## src/rtl/synth_pkg.sv

```systemverilog
// rtl/synth_pkg.sv - shared envelope state encodings and PCM constants
package synth_pkg;

   typedef enum logic [2:0] {
      IDLE    = 3'd0,
      ATTACK  = 3'd1,
      DECAY   = 3'd2,
      SUSTAIN = 3'd3,
      RELEASE = 3'd4
   } env_state_t;

   localparam logic [15:0] PCM_MID   = 16'h8000;
   localparam logic [15:0] LEVEL_MAX = 16'hFFFF;

endpackage

```

## src/rtl/vca_scale.sv

```systemverilog
// rtl/vca_scale.sv - two-stage signed multiply of offset-binary PCM by envelope level
module vca_scale
   import synth_pkg::*;
(
   input  logic        clk,
   input  logic        rst_n,
   input  logic [15:0] pcm_in,
   input  logic [15:0] level,
   output logic [15:0] pcm_out
);

   logic signed [15:0] sample;
   logic signed [31:0] sample_ext;
   logic signed [31:0] level_ext;
   logic signed [31:0] prod;

   // |sample * level| < 2^31, so 32 signed bits hold the full product
   assign sample     = $signed(pcm_in - PCM_MID);
   assign sample_ext = {{16{sample[15]}}, sample};
   assign level_ext  = $signed({16'b0, level});

   always_ff @(posedge clk or negedge rst_n) begin
      if (!rst_n) begin
         prod    <= '0;
         pcm_out <= PCM_MID;
      end else begin
         prod    <= sample_ext * level_ext;
         pcm_out <= PCM_MID + prod[31:16];
      end
   end

endmodule

```

## src/rtl/envelope_vca.sv

```systemverilog
// rtl/envelope_vca.sv - per-voice linear ADSR envelope driving an amplitude stage
module envelope_vca
   import synth_pkg::*;
#(
   parameter int TICK_BITS = 10,
   parameter int LEVEL_W   = 16
) (
   input  logic               clk,
   input  logic               rst_n,
   input  logic               gate,
   input  logic [LEVEL_W-1:0] attack_rate,
   input  logic [LEVEL_W-1:0] decay_rate,
   input  logic [LEVEL_W-1:0] sustain_level,
   input  logic [LEVEL_W-1:0] release_rate,
   input  logic [15:0]        pcm_in,
   output logic [15:0]        pcm_out,
   output logic [LEVEL_W-1:0] env_level,
   output logic [2:0]         env_state,
   output logic               active
);

   logic [TICK_BITS-1:0] tick_cnt;
   logic                 tick;
   logic                 gate_q;
   logic                 rise;
   logic                 fall;
   env_state_t           state;
   env_state_t           state_n;
   logic [LEVEL_W-1:0]   level;
   logic [LEVEL_W-1:0]   level_n;
   logic [LEVEL_W:0]     att_sum;
   logic [LEVEL_W:0]     dec_thr;

   assign tick    = &tick_cnt;
   assign rise    = gate & ~gate_q;
   assign fall    = ~gate & gate_q;
   assign att_sum = {1'b0, level} + {1'b0, attack_rate};
   assign dec_thr = {1'b0, sustain_level} + {1'b0, decay_rate};

   always_ff @(posedge clk or negedge rst_n) begin
      if (!rst_n) begin
         tick_cnt <= '0;
         gate_q   <= 1'b0;
         state    <= IDLE;
         level    <= '0;
      end else begin
         tick_cnt <= tick_cnt + 1'b1;
         gate_q   <= gate;
         state    <= state_n;
         level    <= level_n;
      end
   end

   // Edges win over a coincident tick; a retrigger keeps the current level
   always_comb begin
      state_n = state;
      level_n = level;
      if (rise) begin
         state_n = ATTACK;
      end else if (fall) begin
         if (state == ATTACK || state == DECAY || state == SUSTAIN)
            state_n = RELEASE;
      end else if (tick) begin
         case (state)
            ATTACK: begin
               if (att_sum >= {1'b0, LEVEL_MAX}) begin
                  level_n = LEVEL_MAX;
                  state_n = DECAY;
               end else begin
                  level_n = att_sum[LEVEL_W-1:0];
               end
            end
            DECAY: begin
               if ({1'b0, level} <= dec_thr) begin
                  level_n = sustain_level;
                  state_n = SUSTAIN;
               end else begin
                  level_n = level - decay_rate;
               end
            end
            SUSTAIN: level_n = sustain_level;
            RELEASE: begin
               if (level <= release_rate) begin
                  level_n = '0;
                  state_n = IDLE;
               end else begin
                  level_n = level - release_rate;
               end
            end
            default: level_n = '0;
         endcase
      end
   end

   always_comb begin
      env_state = state;
      env_level = level;
      active    = (state != IDLE);
   end

   vca_scale u_scale (
      .clk     (clk),
      .rst_n   (rst_n),
      .pcm_in  (pcm_in),
      .level   (level),
      .pcm_out (pcm_out)
   );

endmodule

```

## config.mk

```make
export PLATFORM = ihp-sg13g2
export DESIGN_NAME = envelope_vca
export DESIGN_NICKNAME = d
export VERILOG_FILES = /design/src/rtl/synth_pkg.sv /design/src/rtl/vca_scale.sv /design/src/rtl/envelope_vca.sv
export SDC_FILE = /design/constraint.sdc
export NUM_CORES = 1
export LEC_CHECK = 0
export ABC_CLOCK_PERIOD_IN_PS = 12950
export BUFFER_PORTS_ARGS = -buffer_cell sg13g2_buf_2
export CORE_MARGIN = 24
export CORE_UTILIZATION = 40
export CTS_BUF_LIST = sg13g2_buf_16
export DETAILED_ROUTE_END_ITERATION = 8
export PLACE_DENSITY_LB_ADDON = 0.3
export SLEW_MARGIN = 20
export SYNTH_ARGS = -nofsm -noshare
export SYNTH_HDL_FRONTEND = slang
export SYNTH_SLANG_ARGS = --single-unit
```

## constraint.sdc

```tcl
create_clock -name clk -period 12.95 [get_ports clk]
set_input_delay 2.59 -clock clk [delete_from_list [all_inputs] [get_ports clk]]
set_output_delay 2.59 -clock clk [all_outputs]
set_load 0.03 [all_outputs]
```

==> impl_metrics.env, run 1 <==
export IMPL_routed_wl_mm=67.88
export IMPL_antenna_left=0
export IMPL_critical_path_class="primary input to flop"
export IMPL_cp_arrival_ns=7.15
export IMPL_core_rowCount=70
export IMPL_grt_overflow_total=0
export IMPL_slew_violations=0
export IMPL_layout_cells_non_filler=2665
export IMPL_die_x_um=316.9
export IMPL_reg2reg_depth=28
export IMPL_highest_layer="Metal5"
export IMPL_clock_sinks=62
export IMPL_max_slew_worst_pin_slew_ns=0.4213
export IMPL_drv_fanout=1
export IMPL_crit_path_max_incr_delay_ns=0.34
export IMPL_netlist_instances=2624
export IMPL_timing_hold_ws_ns=0.1901
export IMPL_grt_pass1_wl_mm=104.5
export IMPL_tns_ns=0
export IMPL_worst_path_max_fanout=7
export IMPL_route_detailed_drc=0
export IMPL_finalSetupViolCount=0
export IMPL_fin_crit_sh=0.5450
export IMPL_path_depth=29
export IMPL_synth_largest_area_cell="xnor2_1"
export IMPL_drv_cap=0
export IMPL_numCtsBuffers=17
export IMPL_cpLargestDelayFamily="compound AO/OA/AOI/OAI gates"
export IMPL_grt_pass1_vias=16191
export IMPL_dp_cells=2646
export IMPL_start_util=0.4065
export IMPL_final_util=0.4138
export IMPL_crit_path_end_kind="flop"
export IMPL_design_core_area_um2=71120
export IMPL_drtIter0Drc=1081
export IMPL_cp_slowest_cell="a221oi_1"
export IMPL_fin_worst_skew_ns=0.006332
export IMPL_leakage_nw=2713
export IMPL_cp_required_ns=13.04
export IMPL_ys_seq_area_frac=0.1051
export IMPL_dieArea_um2=100400
export IMPL_io_pins=119
export IMPL_cts_tree="done"
export IMPL_clkTransAtPathRegs_ns=0.02
export IMPL_grt_max_degree=17
export IMPL_syn_nets=2707
export IMPL_dp_hpwl_mm=57.77
export IMPL_min_path_type="flop to flop"
export IMPL_portBuffers=118
export IMPL_hold_viol_final=0
export IMPL_failed_checks="max-fanout violations"
export IMPL_cts_hold_buffers=0
export IMPL_ys_flop_type="dfrbpq_1"
export IMPL_vias_per_cell=6.378
export IMPL_root_buffer="buf_16"
export IMPL_metal4_length_mm=4.036
export IMPL_tap_cells=0
export IMPL_area_delta_synth_final_pct=1.776
export IMPL_syn_area_per_cell_um2=11.02
export IMPL_cp_endpoint="u_scale.prod[29]"
export IMPL_insertion_delay_ns=0.22
export IMPL_r2r_start="env_level[4]"
export IMPL_grt_usage=0.08524
export IMPL_synth_seq_cells=62
export IMPL_p_per_area_nw_per_um2=81.50
export IMPL_place_gp_congestion=0.5589
export IMPL_ir_drop_mv=7.479
export IMPL_status="finished, violations left"
export IMPL_antenna_found_initial=0
export IMPL_rsz0062_at_grt="no"
export IMPL_h_tree_depth=4
export IMPL_crit_path_start_kind="primary input"
export IMPL_yosysWarnings=1
export IMPL_dr_pass1_iters=5
export IMPL_dr_wl_metal3_mm=31.15
export IMPL_num_vias=16998
export IMPL_max_slew_margin=0.8320
export IMPL_ctsLongestPathBuffers=2
export IMPL_nNetsFinal=2748
export IMPL_r2r_end="u_scale.prod[29]"
export IMPL_path_buf_inv=3
export IMPL_fmax_mhz=141.7
export IMPL_ff2ff_setup_slack_ns=7.86
export IMPL_startpoint="pcm_in[9]"
export IMPL_synthTopCellsByArea="xnor2_1, nand2_1, dfrbpq_1"
export IMPL_drive_gt1_frac=0.05741
export IMPL_antenna_cells=0
export IMPL_metal2_length_mm=32.67
export IMPL_die_h_um=316.9
export IMPL_netlist_area_leader_share=0.2008
export IMPL_post_cts_resize_count=0
export IMPL_yosysUniqueCellTypes=32
export IMPL_crit_top_cell="xnor2_1"
export IMPL_fin_crit_ns=7.058
export IMPL_post_drt_wl_per_cell_um=25.47
export IMPL_cts_setup_buffers=0
export IMPL_syn_area_um2=28910
logic make-up (layout without fill, tap and decap cells):
kind of cell / after synthesis / count (layout) / share of synthesized area
xor gates and xnor gates: 542 / 542 / 0.2721
AOI/OAI and AO/OA: 616 / 616 / 0.2140
and+or+nand+nor: 1053 / 1053 / 0.2983
muxes: 15 / 15 / 0.009476
DFF: 62 / 62 / 0.1051
buffers and inverters: 336 / 377 / 0.1010
per-layer routing:
metal   up-vias  track usage
Metal2     7693       0.2028
Metal5        -            0
Metal3      560       0.1417
Metal1     8743            -
Metal4        2     0.002376
cell type report:
| type | count | area [µm²] |
|---|---|---|
| Clock buffer | 17 | 771.1 |
| Multi-Input combinational cell | 2226 | 22960 |
| Inverter | 88 | 479.0 |
| Fill cell | 4709 | 41700 |
| Sequential cell | 62 | 3037 |
| Timing Repair Buffer | 270 | 2174 |
| Clock inverter | 2 | 10.89 |
per-stage QoR:
stage	total power (W)	setup WS [ns]	instance area (µm²)
after floorplan	0.001888	6.777	28910
after global placement	0.002074	5.841	28650
after detailed placement	0.002122	5.696	28650
after CTS	0.002398	5.931	29430
after global routing	0.002617	5.524	29430
final	0.002398	5.892	29430
power breakdown:
part / total [W] / internal (W) / switching [W]
Combinational: 0.00174 / 0.000723 / 0.00102
Sequential: 0.000393 / 0.000387 / 0.00000649
Clock: 0.000265 / 0.000189 / 0.0000729
layout by cell type, fill, tap and decap left out:
master    netlist  layout
inv_1          88      90
mux2_2          1       1
nor2_1        192     192
buf_2          38     118
a21oi_1       165     165
nand2_2        10      10
a21o_1         54      54
a22oi_1        67      67
or3_1           9       9
dfrbpq_1       62      62
and3_1          7       7
mux2_1         14      14
buf_1         162     152
xor2_1        142     142
and2_1         76      76
o21ai_1       278     278
nor4_1          6       6
or2_1          65      65
and4_1          5       5
nor2b_1        29      29
nand3_1        42      42
buf_16          2      17
nand2b_1       63      63
xnor2_1       400     400
a221oi_1       45      45
nand2_1       453     453
nand3b_1       10      10
a21oi_2         7       7
nor3_1         35      35
nand4_1        51      51
cell usage after synthesis, types with 42 or more instances:
cell type / count
nand4_1: 51
xnor2_1: 400
inv_1: 88
a221oi_1: 45
xor2_1: 142
buf_1: 162
dfrbpq_1: 62
nand3_1: 42
o21ai_1: 278
nand2b_1: 63
and2_1: 76
a21o_1: 54
a22oi_1: 67
nor2_1: 192
or2_1: 65
nand2_1: 453
a21oi_1: 165
worst min-delay path by stage:
stage,from,endpoint,slack [ns],cells past startpoint
final,u_scale.prod[31],u_scale.pcm_out[15],0.19,0
after CTS,u_scale.prod[24],u_scale.pcm_out[8],0.19,0
after detailed placement,u_scale.prod[27],u_scale.pcm_out[11],0.18,0
after global routing,u_scale.prod[23],u_scale.pcm_out[7],0.19,0
after global placement,u_scale.prod[20],u_scale.pcm_out[4],0.19,0
after floorplan,u_scale.prod[16],u_scale.pcm_out[0],0.18,0
sequential cells by signal, summed over array words and instances (netlist names):
name and flops:
env_level 16, u_scale.pcm_out 16, u_scale.prod 16, tick_cnt 10, env_state 3, gate_q 1
(Power assumes the default switching activity.)
==> run 2, diff against run 1 <==
--- a/config.mk
+++ b/config.mk
@@ -5,7 +5,7 @@
 export SDC_FILE = /design/constraint.sdc
 export NUM_CORES = 1
 export LEC_CHECK = 0
-export ABC_CLOCK_PERIOD_IN_PS = 12950
+export ABC_CLOCK_PERIOD_IN_PS = 6530
 export BUFFER_PORTS_ARGS = -buffer_cell sg13g2_buf_2
 export CORE_MARGIN = 24
 export CORE_UTILIZATION = 40
==> constraint.sdc (replaced) <==
create_clock -name clk -period 6.53 [get_ports clk]
set_input_delay 1.306 -clock clk [delete_from_list [all_inputs] [get_ports clk]]
set_output_delay 1.306 -clock clk [all_outputs]
set_load 0.03 [all_outputs]
==> run 2 against run 1 <==
Net effect: the flow still finishes with violations (max-fanout violations); largest power group unchanged; cell area about the same; largest cell class unchanged; critical path depth decreased by 1; hold slack got worse by 0.0010 ns; power increased by 98%; critical endpoint unchanged.
==> impl_metrics.env, run 2 (synthesis gave the netlist of run 1 again) <==
export IMPL_final_cell_mix="nand2_1, xnor2_1, o21ai_1"
export IMPL_cts_tree="done"
export IMPL_routed_wl_mm=68.42
export IMPL_worst_slack_ns=0.8290
export IMPL_p_sw_w=0.002169
export IMPL_crit_path_end_kind="flop"
export IMPL_cp_required_ns=6.62
export IMPL_nNetsFinal=2750
export IMPL_num_vias=17107
export IMPL_h_tree_depth=4
export IMPL_max_slew_margin=0.8459
export IMPL_drv_cap=0
export IMPL_fin_worst_skew_ns=0.01017
export IMPL_pwr_share_seq=0.164
export IMPL_pre_cts_ws_ns=0.6227
export IMPL_dp_cells=2648
export IMPL_fin_crit_ns=5.701
export IMPL_antenna_found_initial=0
export IMPL_crit_path_start_kind="primary input"
export IMPL_vias_per_cell=6.414
export IMPL_post_cts_resize_count=0
export IMPL_root_buffer="buf_16"
export IMPL_die_h_um=316.9
export IMPL_power_internal_w=0.002576
export IMPL_drtIter0Drc=1163
export IMPL_slew_violations=0
export IMPL_grt_max_degree=17
export IMPL_p_comb_frac=0.726
export IMPL_layout_cells_non_filler=2667
export IMPL_crit_top_cell="xnor2_1"
export IMPL_die_x_um=316.9
export IMPL_rsz0062_at_grt="no"
export IMPL_min_delay_path_depth=0
export IMPL_fillers=4694
export IMPL_antenna_cells=0
export IMPL_crit_path_max_incr_delay_ns=0.34
export IMPL_ctsLongestPathBuffers=2
export IMPL_post_drt_wl_per_cell_um=25.66
export IMPL_grt_pass1_wl_mm=105.5
export IMPL_grt_overflow_total=0
export IMPL_ir_drop_mv=6.979
export IMPL_sw_frac_of_total=0.4568
export IMPL_clkTransAtPathRegs_ns=0.02
export IMPL_grt_pass1_vias=16223
export IMPL_min_path_type="flop to flop"
export IMPL_core_rowCount=70
export IMPL_failed_checks="max-fanout violations"
export IMPL_final_util=0.4140
export IMPL_io_pins=119
export IMPL_numCtsBuffers=17
export IMPL_cp_arrival_ns=5.79
export IMPL_dieArea_um2=100400
export IMPL_design_core_area_um2=71120
export IMPL_timing_hold_ws_ns=0.1890
export IMPL_insertion_delay_ns=0.22
export IMPL_tap_cells=0
export IMPL_clock_sinks=62
export IMPL_finalSetupViolCount=0
export IMPL_reg2reg_depth=29
export IMPL_start_util=0.4065
export IMPL_cts_hold_buffers=0
export IMPL_drive_gt1_frac=0.05737
export IMPL_antenna_left=0
export IMPL_route_detailed_drc=0
export IMPL_cp_slowest_cell="a221oi_1"
export IMPL_portBuffers=118
export IMPL_area_delta_synth_final_pct=1.826
export IMPL_max_slew_worst_pin_slew_ns=0.3865
export IMPL_grt_usage=0.08592
export IMPL_hold_viol_final=0
export IMPL_layout_commonest_cell="nand2_1"
export IMPL_fin_crit_sh=0.8731
export IMPL_status="finished, violations left"
export IMPL_dr_pass1_iters=5
export IMPL_dp_hpwl_mm=58.46
export IMPL_p_per_area_nw_per_um2=161.2
export IMPL_drv_fanout=1
export IMPL_leakage_nw=2713
export IMPL_critical_path_class="primary input to flop"
export IMPL_tns_ns=0
export IMPL_worst_path_max_fanout=8
export IMPL_fmax_mhz=175.4
export IMPL_place_gp_congestion=0.5572
export IMPL_cts_setup_buffers=0
export IMPL_clockPowerShare=0.110
run 2: layer usage:
metal   share of wire  wire [µm]  global-route usage
Metal4          0.054       3716            0.002126
Metal5         0.0011         72                   0
Metal3           0.45      30620              0.1406
Metal2           0.50      34020              0.2076
run 2: final timing paths:
path | endpoint | slack [ns] | start
hold reg to reg | u_scale.pcm_out[8] | 0.19 | u_scale.prod[24]
hold / removal | u_scale.pcm_out[8] | 0.19 | u_scale.prod[24]
setup reg to reg | u_scale.prod[29] | 1.35 | env_level[3]
min in group asynchronous | u_scale.pcm_out[4] | 1.37 | rst_n
setup / recovery | u_scale.prod[29] | 0.83 | pcm_in[8]
max in group asynchronous | env_level[5] | 4.37 | rst_n
run 2: stage by stage:
stage / area, µm² / power [W]
CTS: 29440 / 0.004766
finish: 29440 / 0.004748
global route: 29440 / 0.005193
floorplan: 28910 / 0.003743
global placement: 28660 / 0.004132
detailed placement: 28660 / 0.004225
run 2: worst max-delay path: cells and delay by family:
kind / cells / cell delay (ns)
mux: 1 / 0.24
buf+inv: 2 / 0.28
xor+xnor: 7 / 1.26
compound gates: 16 / 2.53
simple gates: 2 / 0.19
run 2: power groups by stage:
stage               clock [W]  combinational [W]  sequential (W)
floorplan                   0            0.00292        0.000828
global placement            0            0.00335        0.000786
detailed placement          0            0.00344        0.000784
CTS                  0.000530            0.00345        0.000781
global route         0.000547            0.00386        0.000785
finish               0.000522            0.00345        0.000780
run 2: layout make-up:
cell class | instances | area [µm²] | share of cell area
clock buffers | 17 | 771.1 | 0.02619
multi-input cells | 2226 | 22960 | 0.7797
repair buffers | 272 | 2188 | 0.07432
clock inverters | 2 | 10.89 | 0.0003698
inverters | 88 | 479.0 | 0.01627
flip-flops and latches | 62 | 3037 | 0.1032
==> run 3, diff against run 2 <==
--- a/config.mk
+++ b/config.mk
@@ -5,13 +5,13 @@
 export SDC_FILE = /design/constraint.sdc
 export NUM_CORES = 1
 export LEC_CHECK = 0
+export ABC_AREA = 1
 export ABC_CLOCK_PERIOD_IN_PS = 6530
 export BUFFER_PORTS_ARGS = -buffer_cell sg13g2_buf_2
 export CORE_MARGIN = 24
 export CORE_UTILIZATION = 40
-export CTS_BUF_LIST = sg13g2_buf_16
+export CTS_BUF_LIST = sg13g2_buf_8
 export DETAILED_ROUTE_END_ITERATION = 8
-export PLACE_DENSITY_LB_ADDON = 0.3
 export SLEW_MARGIN = 20
 export SYNTH_ARGS = -nofsm -noshare
 export SYNTH_HDL_FRONTEND = slang
==> run 3 against run 2 <==
Net effect: the flow still finishes with violations (max-fanout violations); synthesized cell count down 6.7%; routed wire length down 22%; register-to-register slack better by 1.1 ns; fmax up 25%.
==> impl_metrics.env, run 3 <==
export IMPL_synth_most_common_cell="nand2_1"
export IMPL_drv_fanout=1
export IMPL_rsz0062_at_grt="no"
export IMPL_max_slew_worst_pin_slew_ns=0.5258
export IMPL_fin_worst_skew_ns=0.009902
export IMPL_tap_cells=0
export IMPL_final_cell_mix="nand2_1, xnor2_1, inv_1"
export IMPL_syn_nets=2531
export IMPL_dp_cells=2559
export IMPL_antenna_cells=0
export IMPL_finalInstanceArea_um2=26550
export IMPL_dr_pass1_iters=5
export IMPL_status="finished, violations left"
export IMPL_synth_area_mux_share=0
export IMPL_portBuffers=118
export IMPL_numCtsBuffers=17
export IMPL_ff_latch_area_um2=3037
export IMPL_grt_pass1_vias=14021
export IMPL_crit_path_start_kind="primary input"
export IMPL_synth_largest_area_cell="xnor2_1"
export IMPL_hold_viol_final=0
export IMPL_cts_hold_buffers=0
export IMPL_grt_usage=0.07794
export IMPL_crit_path_max_incr_delay_ns=0.19
export IMPL_root_buffer="buf_8"
export IMPL_metal4_length_mm=2.412
export IMPL_cp_slowest_cell="nand3_1"
export IMPL_layout_cells_non_filler=2578
export IMPL_syn_area_per_cell_um2=10.51
export IMPL_crit_path_end_kind="flop"
export IMPL_netlist_instances=2448
export IMPL_final_util=0.4200
export IMPL_crit_top_cell="nand2_2"
export IMPL_max_slew_margin=0.7903
export IMPL_drtIter0Drc=724
export IMPL_fin_crit_sh=0.7005
export IMPL_cts_tree="done"
export IMPL_path_buf_inv=2
export IMPL_synth_common_cells="nand2_1, xnor2_1, inv_1, nor2_1, xor2_1"
export IMPL_vias_per_cell=5.636
export IMPL_worst_path_max_fanout=8
export IMPL_cp_arrival_ns=4.68
export IMPL_synth_comb_area_leader="simple AND/OR/NAND/NOR gates"
export IMPL_synth_xor_area_frac=0.2673
export IMPL_synth_seq_cells=62
export IMPL_min_path_type="flop to flop"
export IMPL_grt_max_degree=17
export IMPL_h_tree_depth=4
export IMPL_synth_compound_area_share=0.1320
export IMPL_insertion_delay_ns=0.24
export IMPL_metal2_length_mm=29.75
export IMPL_fin_crit_ns=4.574
export IMPL_ctsLongestPathBuffers=2
export IMPL_dp_hpwl_mm=47.05
export IMPL_yosys_area_share_simple=0.3722
export IMPL_clkTransAtPathRegs_ns=0.03
export IMPL_cpLargestDelayFamily="simple AND/OR/NAND/NOR gates"
export IMPL_ys_flop_type="dfrbpq_1"
export IMPL_design_core_area_um2=63230
export IMPL_fillers=4278
export IMPL_netlist_area_leader_share=0.1647
export IMPL_failed_checks="max-fanout violations"
export IMPL_finalSetupViolCount=0
export IMPL_fmax_mhz=218.6
export IMPL_antenna_found_initial=0
export IMPL_cts_setup_buffers=0
export IMPL_antenna_left=0
export IMPL_critical_path_class="primary input to flop"
export IMPL_nNetsFinal=2661
export IMPL_reg2reg_depth=43
export IMPL_num_vias=14529
export IMPL_grt_overflow_total=0
export IMPL_start_util=0.4071
export IMPL_grt_pass1_wl_mm=85.81
export IMPL_route_detailed_drc=0
export IMPL_cp_required_ns=6.63
export IMPL_routed_wl_mm=53.68
export IMPL_dpl_cell_area_um2=26140
export IMPL_min_delay_path_depth=0
export IMPL_layout_commonest_cell="nand2_1"
export IMPL_post_drt_wl_per_cell_um=20.82
export IMPL_yosysUniqueCellTypes=34
export IMPL_dr_wl_metal3_mm=21.50
export IMPL_multi_input_area_um2=19860
export IMPL_tns_ns=0
export IMPL_die_h_um=301.7
export IMPL_io_pins=119
export IMPL_drive_gt1_frac=0.07680
export IMPL_dieArea_um2=91000
export IMPL_post_cts_resize_count=0
export IMPL_syn_area_um2=25740
export IMPL_clock_sinks=62
export IMPL_path_depth=36
export IMPL_synthTopCellsByArea="xnor2_1, nand2_1, dfrbpq_1"
export IMPL_place_gp_congestion=0.5249
export IMPL_die_x_um=301.7
export IMPL_highest_layer="Metal5"
export IMPL_yosysWarnings=1
export IMPL_drv_cap=0
export IMPL_core_rowCount=66
export IMPL_ys_seq_area_frac=0.1180
export IMPL_area_delta_synth_final_pct=3.172
export IMPL_slew_violations=0
## run 3: cell types whose count changed after synthesis, sizes merged, moves of 39 or more
cell and change:
nand4 -44, nor2 +42, inv +182, nand3 +63, buf -144, xor2 +40
o21ai -174, or2 -60, nor2b +63, nand2 +136, xnor2 -108, a22oi -39
## run 3: kinds of logic after synthesis
logic type | Yosys count
compound gates | 346
xor+xnor | 474
buf+inv | 374
flops | 62
simple gates | 1192
## run 3: worst register-to-register path: cells and delay by family (launching register included)
kind                      cells  stage delay, ns
buffers and inverters         5            0.72
AOI/OAI and AO/OA             2            0.28
DFF                           1            0.25
and+or+nand+nor              34            2.42
xor gates and xnor gates      2            0.26
## run 3: stage by stage
| step | hold slack, ns | worst slack (ns) |
|---|---|---|
| after detailed placement | 0.1842 | 1.713 |
| after CTS | 0.1874 | 1.981 |
| after floorplan | 0.1836 | 2.285 |
| after global placement | 0.1856 | 1.819 |
| final | 0.1894 | 1.956 |
| after global routing | 0.1933 | 1.542 |
## run 3: final timing paths
check	start	end	slack, ns
worst max-delay path	pcm_in[9]	u_scale.prod[29]	1.96
worst min-delay path	u_scale.prod[25]	u_scale.pcm_out[9]	0.19
worst max register to register	env_level[4]	u_scale.prod[29]	2.47
worst min register to register	u_scale.prod[25]	u_scale.pcm_out[9]	0.19
max in group asynchronous	rst_n	u_scale.prod[22]	4.48
min in group asynchronous	rst_n	tick_cnt[9]	1.32
## run 3: final cells by class
type	instances	area share
Clock buffer	17	0.01510
Clock inverter	2	0.0004100
Timing Repair Buffer	215	0.06683
Multi-Input combinational cell	2012	0.7479
Inverter	270	0.05542
Sequential cell	62	0.1144
## run 3: metal layers
layer | GRT usage | vias up
Metal5 | 0 | -
Metal1 | - | 7891
Metal4 | 0.002363 | 3
Metal3 | 0.1163 | 389
Metal2 | 0.2022 | 6246
Power of run 3 is left out: the tool's default activity adds up to more than one toggle a clock period on the data nets, which glitch-free logic cannot reach.
